## config.mk

```make
export PLATFORM = asap7
export DESIGN_NAME = lc3_decode_flat
export DESIGN_NICKNAME = d
export VERILOG_FILES = /design/src/rtl/lc3_pkg.sv /design/src/rtl/lc3_decode_if.sv /design/src/rtl/lc3_decode_ctrl.sv /design/src/rtl/lc3_decode.sv /design/src/flat_wrapper.sv
export SDC_FILE = /design/constraint.sdc
export NUM_CORES = 1
export LEC_CHECK = 0
export ABC_AREA = 1
export BUFFER_PORTS_ARGS = -buffer_cell BUFx4_ASAP7_75t_R
export CORE_MARGIN = 1
export CORE_UTILIZATION = 49
export CORNER = TC
export CTS_CLUSTER_SIZE = 40
export DETAILED_ROUTE_END_ITERATION = 10
export PLACE_DENSITY = 0.91
export RECOVER_POWER = 100
export SKIP_CTS_REPAIR_TIMING = 1
export SYNTH_ARGS = -nofsm -noshare
export SYNTH_HDL_FRONTEND = slang
export SYNTH_SLANG_ARGS = --single-unit
```

## constraint.sdc

```tcl
# times in ps, capacitances in fF
create_clock -name clock -period 312 [get_ports clock]
set_input_delay 46.8 -clock clock [delete_from_list [all_inputs] [get_ports clock]]
set_output_delay 46.8 -clock clock [all_outputs]
set_load 2 [all_outputs]
```

## src/rtl/lc3_pkg.sv

```systemverilog
// -----------------------------------------------------------------------------
// lc3_pkg
// Shared definitions for the LC3 Decode stage:
//   - op_t       : LC3 opcode encoding of IR[15:12]
//   - wb_t       : W_Control write-back source select
//   - ALU_*      : alu_control codes carried in E_Control
//   - PC1_*      : pcselect1 codes carried in E_Control
//   - E_*        : bit positions of the fields inside E_Control
//   - LC3_W / LC3_IR_RST : datapath width and the NOP word used on reset/flush
//   - is_unsupported()   : true for opcodes this pipeline does not execute
// -----------------------------------------------------------------------------
package lc3_pkg;

    localparam int LC3_W = 16;

    // BR with nzp=000 never branches, so an all-zero IR acts as a NOP.
    localparam logic [LC3_W-1:0] LC3_IR_RST = 16'h0000;

    typedef enum logic [3:0] {
        OP_BR   = 4'b0000,
        OP_ADD  = 4'b0001,
        OP_LD   = 4'b0010,
        OP_ST   = 4'b0011,
        OP_JSR  = 4'b0100,
        OP_AND  = 4'b0101,
        OP_LDR  = 4'b0110,
        OP_STR  = 4'b0111,
        OP_RTI  = 4'b1000,
        OP_NOT  = 4'b1001,
        OP_LDI  = 4'b1010,
        OP_STI  = 4'b1011,
        OP_JMP  = 4'b1100,
        OP_RES  = 4'b1101,
        OP_LEA  = 4'b1110,
        OP_TRAP = 4'b1111
    } op_t;

    typedef enum logic [1:0] {
        WB_ALU = 2'd0,
        WB_LEA = 2'd1,
        WB_MEM = 2'd2
    } wb_t;

    localparam logic [1:0] ALU_ADD = 2'b00;
    localparam logic [1:0] ALU_AND = 2'b01;
    localparam logic [1:0] ALU_NOT = 2'b10;

    // pcselect1 picks the offset field that feeds the address adder.
    localparam logic [1:0] PC1_NONE  = 2'b00;
    localparam logic [1:0] PC1_OFF9  = 2'b01;
    localparam logic [1:0] PC1_OFF6  = 2'b10;
    localparam logic [1:0] PC1_ZERO  = 2'b11;

    // E_Control = {alu_control[1:0], pcselect1[1:0], pcselect2, op2select}
    localparam int E_ALU_LSB  = 4;
    localparam int E_PC1_LSB  = 2;
    localparam int E_PC2_BIT  = 1;
    localparam int E_OP2_BIT  = 0;
    localparam int E_W        = 6;

    function automatic logic is_unsupported(input logic [3:0] opcode);
        case (op_t'(opcode))
            OP_JSR, OP_RTI, OP_RES, OP_TRAP: return 1'b1;
            default:                         return 1'b0;
        endcase
    endfunction

endpackage

```

## src/rtl/lc3_decode_if.sv

```systemverilog
// -----------------------------------------------------------------------------
// lc3_decode_if
// Bundles the Decode stage's upstream inputs and downstream outputs.
//   master : the Fetch / control side, drives enable_decode, flush, Instr_dout,
//            npc_in and observes the decoded outputs
//   slave  : the Decode stage itself
// Signals:
//   enable_decode, flush, Instr_dout[15:0], npc_in[15:0]            (to decode)
//   IR[15:0], npc_out[15:0], E_Control[5:0], W_Control[1:0],
//   Mem_Control, dec_valid, illegal_op                            (from decode)
// -----------------------------------------------------------------------------
interface lc3_decode_if;

    logic                        enable_decode;
    logic                        flush;
    logic [lc3_pkg::LC3_W-1:0]   Instr_dout;
    logic [lc3_pkg::LC3_W-1:0]   npc_in;

    logic [lc3_pkg::LC3_W-1:0]   IR;
    logic [lc3_pkg::LC3_W-1:0]   npc_out;
    logic [lc3_pkg::E_W-1:0]     E_Control;
    logic [1:0]                  W_Control;
    logic                        Mem_Control;
    logic                        dec_valid;
    logic                        illegal_op;

    modport master (
        output enable_decode, flush, Instr_dout, npc_in,
        input  IR, npc_out, E_Control, W_Control, Mem_Control, dec_valid, illegal_op
    );

    modport slave (
        input  enable_decode, flush, Instr_dout, npc_in,
        output IR, npc_out, E_Control, W_Control, Mem_Control, dec_valid, illegal_op
    );

endinterface

```

## src/rtl/lc3_decode_ctrl.sv

```systemverilog
// -----------------------------------------------------------------------------
// lc3_decode_ctrl
// Combinational control lookup: opcode and the immediate-select bit IR[5]
// map to the Execute, Writeback and Memory control words.
// Ports:
//   opcode    in  4  IR[15:12]
//   imm_sel   in  1  IR[5] (1 = immediate second operand for ADD/AND)
//   e_ctrl    out 6  {alu_control, pcselect1, pcselect2, op2select}
//   w_ctrl    out 2  write-back source (wb_t)
//   mem_ctrl  out 1  indirect memory access (LDI/STI)
// Unsupported opcodes produce all-zero controls.
// -----------------------------------------------------------------------------
module lc3_decode_ctrl
    import lc3_pkg::*;
(
    input  logic [3:0]       opcode,
    input  logic             imm_sel,
    output logic [E_W-1:0]   e_ctrl,
    output logic [1:0]       w_ctrl,
    output logic             mem_ctrl
);

    logic [1:0] alu;
    logic [1:0] pc1;
    logic       pc2;
    logic       op2;
    wb_t        wb;

    always_comb begin
        alu      = ALU_ADD;
        pc1      = PC1_NONE;
        pc2      = 1'b0;
        op2      = 1'b0;
        wb       = WB_ALU;
        mem_ctrl = 1'b0;

        case (op_t'(opcode))
            // op2select=1 selects the register operand, so it is the inverse of IR[5].
            OP_ADD: begin alu = ALU_ADD; op2 = ~imm_sel; end
            OP_AND: begin alu = ALU_AND; op2 = ~imm_sel; end
            OP_NOT: begin alu = ALU_NOT; op2 = 1'b1;     end
            OP_BR:  begin pc1 = PC1_OFF9; pc2 = 1'b1;    end
            OP_JMP: begin pc1 = PC1_ZERO; pc2 = 1'b0;    end
            OP_LD:  begin pc1 = PC1_OFF9; pc2 = 1'b1; wb = WB_MEM; end
            OP_LDI: begin pc1 = PC1_OFF9; pc2 = 1'b1; wb = WB_MEM; mem_ctrl = 1'b1; end
            OP_ST:  begin pc1 = PC1_OFF9; pc2 = 1'b1;    end
            OP_STI: begin pc1 = PC1_OFF9; pc2 = 1'b1; mem_ctrl = 1'b1; end
            OP_LDR: begin pc1 = PC1_OFF6; pc2 = 1'b0; wb = WB_MEM; end
            OP_STR: begin pc1 = PC1_OFF6; pc2 = 1'b0;    end
            OP_LEA: begin pc1 = PC1_OFF9; pc2 = 1'b1; wb = WB_LEA; end
            default: ;
        endcase

        e_ctrl                      = '0;
        e_ctrl[E_ALU_LSB +: 2]      = alu;
        e_ctrl[E_PC1_LSB +: 2]      = pc1;
        e_ctrl[E_PC2_BIT]           = pc2;
        e_ctrl[E_OP2_BIT]           = op2;
        w_ctrl                      = wb;
    end

endmodule

```

## src/rtl/lc3_decode.sv

```systemverilog
// -----------------------------------------------------------------------------
// lc3_decode
// LC3 Decode stage, directly downstream of Fetch. Registers the instruction
// word and its npc, and registers the control words decoded from the incoming
// word so they line up with the captured IR (latency 1).
// Ports:
//   clock   in  rising-edge clock
//   reset   in  asynchronous active-high reset
//   dec     lc3_decode_if.slave:
//             enable_decode (capture / stall), flush (kill, wins over enable),
//             Instr_dout, npc_in -> IR, npc_out, E_Control, W_Control,
//             Mem_Control, dec_valid, illegal_op
// Configuration:
//   LC3_ILLEGAL_OP_EN  when defined, a sticky illegal_op flag is set by any
//                      unsupported opcode captured without flush; otherwise
//                      illegal_op is tied low.
// -----------------------------------------------------------------------------
module lc3_decode
    import lc3_pkg::*;
#(
    parameter int                DATA_W = LC3_W,
    parameter logic [DATA_W-1:0] IR_RST = LC3_IR_RST
)
(
    input  logic        clock,
    input  logic        reset,
    lc3_decode_if.slave dec
);

    logic [DATA_W-1:0] ir_q;
    logic [DATA_W-1:0] npc_q;
    logic [E_W-1:0]    e_q;
    logic [1:0]        w_q;
    logic              mem_q;
    logic              valid_q;

    logic [E_W-1:0]    next_e;
    logic [1:0]        next_w;
    logic              next_mem;

    lc3_decode_ctrl u_ctrl (
        .opcode   (dec.Instr_dout[15:12]),
        .imm_sel  (dec.Instr_dout[5]),
        .e_ctrl   (next_e),
        .w_ctrl   (next_w),
        .mem_ctrl (next_mem)
    );

    // Flush turns the stage into a bubble but leaves npc_out alone; a stall
    // simply skips the update so every register holds.
    always_ff @(posedge clock or posedge reset) begin
        if (reset) begin
            ir_q    <= IR_RST;
            npc_q   <= '0;
            e_q     <= '0;
            w_q     <= '0;
            mem_q   <= 1'b0;
            valid_q <= 1'b0;
        end else if (dec.flush) begin
            ir_q    <= IR_RST;
            e_q     <= '0;
            w_q     <= '0;
            mem_q   <= 1'b0;
            valid_q <= 1'b0;
        end else if (dec.enable_decode) begin
            ir_q    <= dec.Instr_dout;
            npc_q   <= dec.npc_in;
            e_q     <= next_e;
            w_q     <= next_w;
            mem_q   <= next_mem;
            valid_q <= 1'b1;
        end
    end

    assign dec.IR          = ir_q;
    assign dec.npc_out     = npc_q;
    assign dec.E_Control   = e_q;
    assign dec.W_Control   = w_q;
    assign dec.Mem_Control = mem_q;
    assign dec.dec_valid   = valid_q;

`ifdef LC3_ILLEGAL_OP_EN
    logic illegal_q;

    // Sticky until reset; a flushed word never counts as executed.
    always_ff @(posedge clock or posedge reset) begin
        if (reset) begin
            illegal_q <= 1'b0;
        end else if (dec.enable_decode && !dec.flush &&
                     is_unsupported(dec.Instr_dout[15:12])) begin
            illegal_q <= 1'b1;
        end
    end

    assign dec.illegal_op = illegal_q;
`else
    assign dec.illegal_op = 1'b0;
`endif

endmodule

```

## src/flat_wrapper.sv

```systemverilog
// flat-port wrapper written by rule: the top's interface ports become plain ports
module lc3_decode_flat import lc3_pkg::*;
#(
    parameter int                DATA_W = LC3_W,
    parameter logic [DATA_W-1:0] IR_RST = LC3_IR_RST
)
  (clock, reset, dec_enable_decode, dec_flush, dec_Instr_dout, dec_npc_in, dec_IR, dec_npc_out, dec_E_Control, dec_W_Control, dec_Mem_Control, dec_dec_valid, dec_illegal_op);
  lc3_decode_if dec_i ();
  input  logic clock;
  input  logic reset;
  input wire logic [$bits(dec_i.enable_decode)-1:0] dec_enable_decode;
  input wire logic [$bits(dec_i.flush)-1:0] dec_flush;
  input wire logic [$bits(dec_i.Instr_dout)-1:0] dec_Instr_dout;
  input wire logic [$bits(dec_i.npc_in)-1:0] dec_npc_in;
  output wire logic [$bits(dec_i.IR)-1:0] dec_IR;
  output wire logic [$bits(dec_i.npc_out)-1:0] dec_npc_out;
  output wire logic [$bits(dec_i.E_Control)-1:0] dec_E_Control;
  output wire logic [$bits(dec_i.W_Control)-1:0] dec_W_Control;
  output wire logic [$bits(dec_i.Mem_Control)-1:0] dec_Mem_Control;
  output wire logic [$bits(dec_i.dec_valid)-1:0] dec_dec_valid;
  output wire logic [$bits(dec_i.illegal_op)-1:0] dec_illegal_op;
  assign dec_i.enable_decode = dec_enable_decode;
  assign dec_i.flush = dec_flush;
  assign dec_i.Instr_dout = dec_Instr_dout;
  assign dec_i.npc_in = dec_npc_in;
  assign dec_IR = dec_i.IR;
  assign dec_npc_out = dec_i.npc_out;
  assign dec_E_Control = dec_i.E_Control;
  assign dec_W_Control = dec_i.W_Control;
  assign dec_Mem_Control = dec_i.Mem_Control;
  assign dec_dec_valid = dec_i.dec_valid;
  assign dec_illegal_op = dec_i.illegal_op;
  lc3_decode #(.DATA_W(DATA_W), .IR_RST(IR_RST)) u_core (.clock(clock), .reset(reset), .dec(dec_i));
endmodule
```

==> results.md <==
- Violated checks: max-slew violations
- Drt pass-1 iters: 4
- Hold slack: 11.0 ps
- Count of warnings emitted by yosys: 1
- Syn-to-layout area delta: 36.4%
- Fraction of the yosys area taken by sequential cells: 0.552
- TNS Setup: 0 ps
- Multi-input gate area in the final layout: 8.91 µm²
- Power per Cell Area: 8110 nW/µm²
- Worst setup skew after layout: 0 ps
- FMAX: 3940 MHz
- Final critical delay including setup and external delays: 254 ps
- Max Slew Vio Count: 43
- Largest net degree at the start of global routing: 43
- Commonest cells post-synth: INVx1_ASAP7_75t_R (47), DFFASRHQNx1_ASAP7_75t_R (42), NOR2x1_ASAP7_75t_R (20)
- Type of element launching the critical path: input pin
- Core Region: 57.6 µm²
- Finish-stage setup viols: 0
- Longest Clk Path Bufs: 2
- Clock sink total: 42
- DP Wirelength: 458 µm
- M2 WL: 193 µm
- CTS H-tree depth: 2
- Die Area: 93.6 µm²
- # rows: 28
- Number of violations reported at the end of detailed-routing iteration 0: 74
- Register bit count reported by yosys: 42
- CTS Root Buffer Type: BUFx2_ASAP7_75t_R
- Area fraction in compound gates after synthesis: 0.188
- Via density per instance: 5.54
- Number of maximum-capacitance constraint violations: 0
- Period Utilization, post-route: 0.813
- Hold WC Path Type: in -> reg
- Post-synthesis instance area: 28.9 µm²
- Tightest slew margin relative to the limit: -0.108
- Number of antenna-violating nets in the routed design: 0
- Total clock buffers created by CTS: 5
- Most area-hungry cell type in the Yosys netlist: DFFASRHQNx1_ASAP7_75t_R
- Final antenna diode count: 0
- Synthesized instance count: 189
- M4 WL post-DR: 60 µm
- Measured slew at the worst slew-check pin: 355 ps
- Via count: 2011
- Worst Path Class, Setup: in -> reg
- Fraction of the mapped netlist area in adder cells: 0
- Static Leak: 26.9 nW
- Initial Util: 0.502
- Post-synthesis async set-or-reset flop share: 1.00
- Status: complete, but fails checks
- Clock latency of the later-clocked register in the worst-skew pair: 53 ps
- CP Max Fanout: 25
- Wire per inst: 1.59 µm
- RSZ-0062 raised after global routing: no
- Vias in the first global route: 2029
- TritonCTS clock tree: built
- Leading cell type by number of instances after synthesis: INVx1_ASAP7_75t_R
- Number of top-level pins: 79
- Main area contributors after synthesis: DFFASRHQNx1_ASAP7_75t_R (55%), AO22x2_ASAP7_75t_R (7.6%), INVx1_ASAP7_75t_R (7.1%), NOR2x1_ASAP7_75t_R (6.1%), AO21x1_ASAP7_75t_R (4.2%)
- Wire length of the first global-routing pass: 912 µm
- Port Buffer Count: 77
- Clock-pin transition on the worst setup and hold timing paths: 39 ps
- Routed WL: 576 µm
- CP Data Arrival Time: 289 ps
- Worst path required time: 347 ps
- Final RePlAce weighted congestion: 0.496
- All-Layer GR Usage: 0.0794
- Setup slack of the worst register-to-register path: 183 ps
- Fraction of synthesized cell area in xor and xnor cells: 0
- Share of the synthesized area in the top cell type: 0.552
- Nets@finish: 342
- Total congestion overflow after global routing: 0
- Length of routed M3 wiring: 268 µm
- Count of different cell masters after synthesis: 26
- Filler Cell Count: 314
- Maximum resistive drop on vdd: 0.00267 V
- Sequential standard cell area: 15.9 µm²
- Prevailing post-synth register cell: DFFASRHQNx1_ASAP7_75t_R
- Setup crit end kind: register
- Fraction of final layout cells sized beyond drive strength 1: 0.345
- Die span in x: 9.68 µm
- Drc violations: 0
- Final hold violation count: 0
- Syn avg cell area: 0.153 µm²
- Chip Height: 9.68 µm
- Area share of and/or/nand/nor cells after synthesis: 0.127
- Dominant combinational cell family by area after synthesis: compound AO/OA/AOI/OAI gates
==> final timing paths <==
kind	startpoint	endpoint	cells after the start
max	dec_enable_decode	u_core.dec.IR[8]$_DFFE_PP0P_	5
min	dec_Instr_dout[1]	u_core.dec.IR[1]$_DFFE_PP0P_	2
max reg2reg	u_core.dec.W_Control[0]$_DFFE_PP0P_	u_core.dec.W_Control[0]$_DFFE_PP0P_	3
min reg2reg	u_core.dec.E_Control[4]$_DFFE_PP0P_	u_core.dec.E_Control[4]$_DFFE_PP0P_	1
max in group asynchronous	reset	u_core.dec.IR[15]$_DFFE_PP0P_	2
min in group asynchronous	reset	u_core.dec.IR[6]$_DFFE_PP0P_	2
==> registers in the layout, summed over array words and instances, names as in the netlist <==
signal                  cells
u_core.dec.IR              16
u_core.dec.npc_out         16
u_core.dec.E_Control        6
u_core.dec.dec_valid        1
u_core.dec.W_Control        2
u_core.dec.Mem_Control      1
==> where the power goes <==
group / internal [mW] / switching [mW] / leakage [nW] / total [mW]
Clock: 0.0420 / 0.0523 / 0.989 / 0.0943
Combinational: 0.0469 / 0.0428 / 19.2 / 0.0898
Sequential: 0.127 / 0.00806 / 6.73 / 0.135
==> worst max-delay path, stage by stage <==
cell	delay [ps]
BUFx4_ASAP7_75t_R	22
INVx1_ASAP7_75t_R	20
NOR2x1_ASAP7_75t_R	97
BUFx2_ASAP7_75t_R	69
AO22x1_ASAP7_75t_R	30
==> cell type report <==
class / count / share of cell area
clock inverters: 1 / 0.00222
flip-flops and latches: 42 / 0.404
clock buffers: 7 / 0.0189
tie cells: 43 / 0.0478
well taps: 56 / 0.0415
multi-input cells: 85 / 0.226
repair buffers: 79 / 0.203
inverters: 50 / 0.0559
==> logic make-up after synthesis <==
family	count (synthesis)
buffers and inverters	60
AND/OR/NAND/NOR	39
AO/OA/AOI/OAI	46
flip-flops	42
other	2
==> cells in the final DEF, fill, tap and decap left out, types with 2 or more instances in the layout <==
cell,instances
BUFx4_ASAP7_75t_R,77
INVx1_ASAP7_75t_R,49
DFFASRHQNx1_ASAP7_75t_R,42
TIEHIx1_ASAP7_75t_R,42
NOR2x1_ASAP7_75t_R,22
AO21x1_ASAP7_75t_R,14
AO22x2_ASAP7_75t_R,10
NAND2x1_ASAP7_75t_R,9
BUFx2_ASAP7_75t_R,7
AO22x1_ASAP7_75t_R,5
AO21x2_ASAP7_75t_R,5
OAI21x1_ASAP7_75t_R,5
OAI22x1_ASAP7_75t_R,4
OR3x1_ASAP7_75t_R,3
AOI21x1_ASAP7_75t_R,2
AND2x2_ASAP7_75t_R,2
==> through the flow <==
stage | utilization | power [mW] | cell area [µm²] | std cells | setup WS (ps)
after floorplan | - | 0.193 | 30.7 | 230 | 148
after global placement | 0.676 | 0.229 | 38.9 | 355 | 84.6
after detailed placement | 0.676 | 0.231 | 38.9 | 355 | 78.1
after CTS | 0.690 | 0.323 | 39.7 | 363 | 96.9
after global routing | 0.684 | 0.330 | 39.4 | 363 | 51.0
final | 0.684 | 0.319 | 39.4 | 363 | 58.4
==> per-layer routing <==
metal  part of all wire  track usage  up-vias
M7                    0            0        -
M2                 0.34        0.166     1064
M1                    -            -      766
M4                 0.10       0.0306       49
M6                    0            0        0
M3                 0.47        0.149      132
M5                0.094       0.0484        0
No activity file was read; power rests on OpenSTA's default activity.
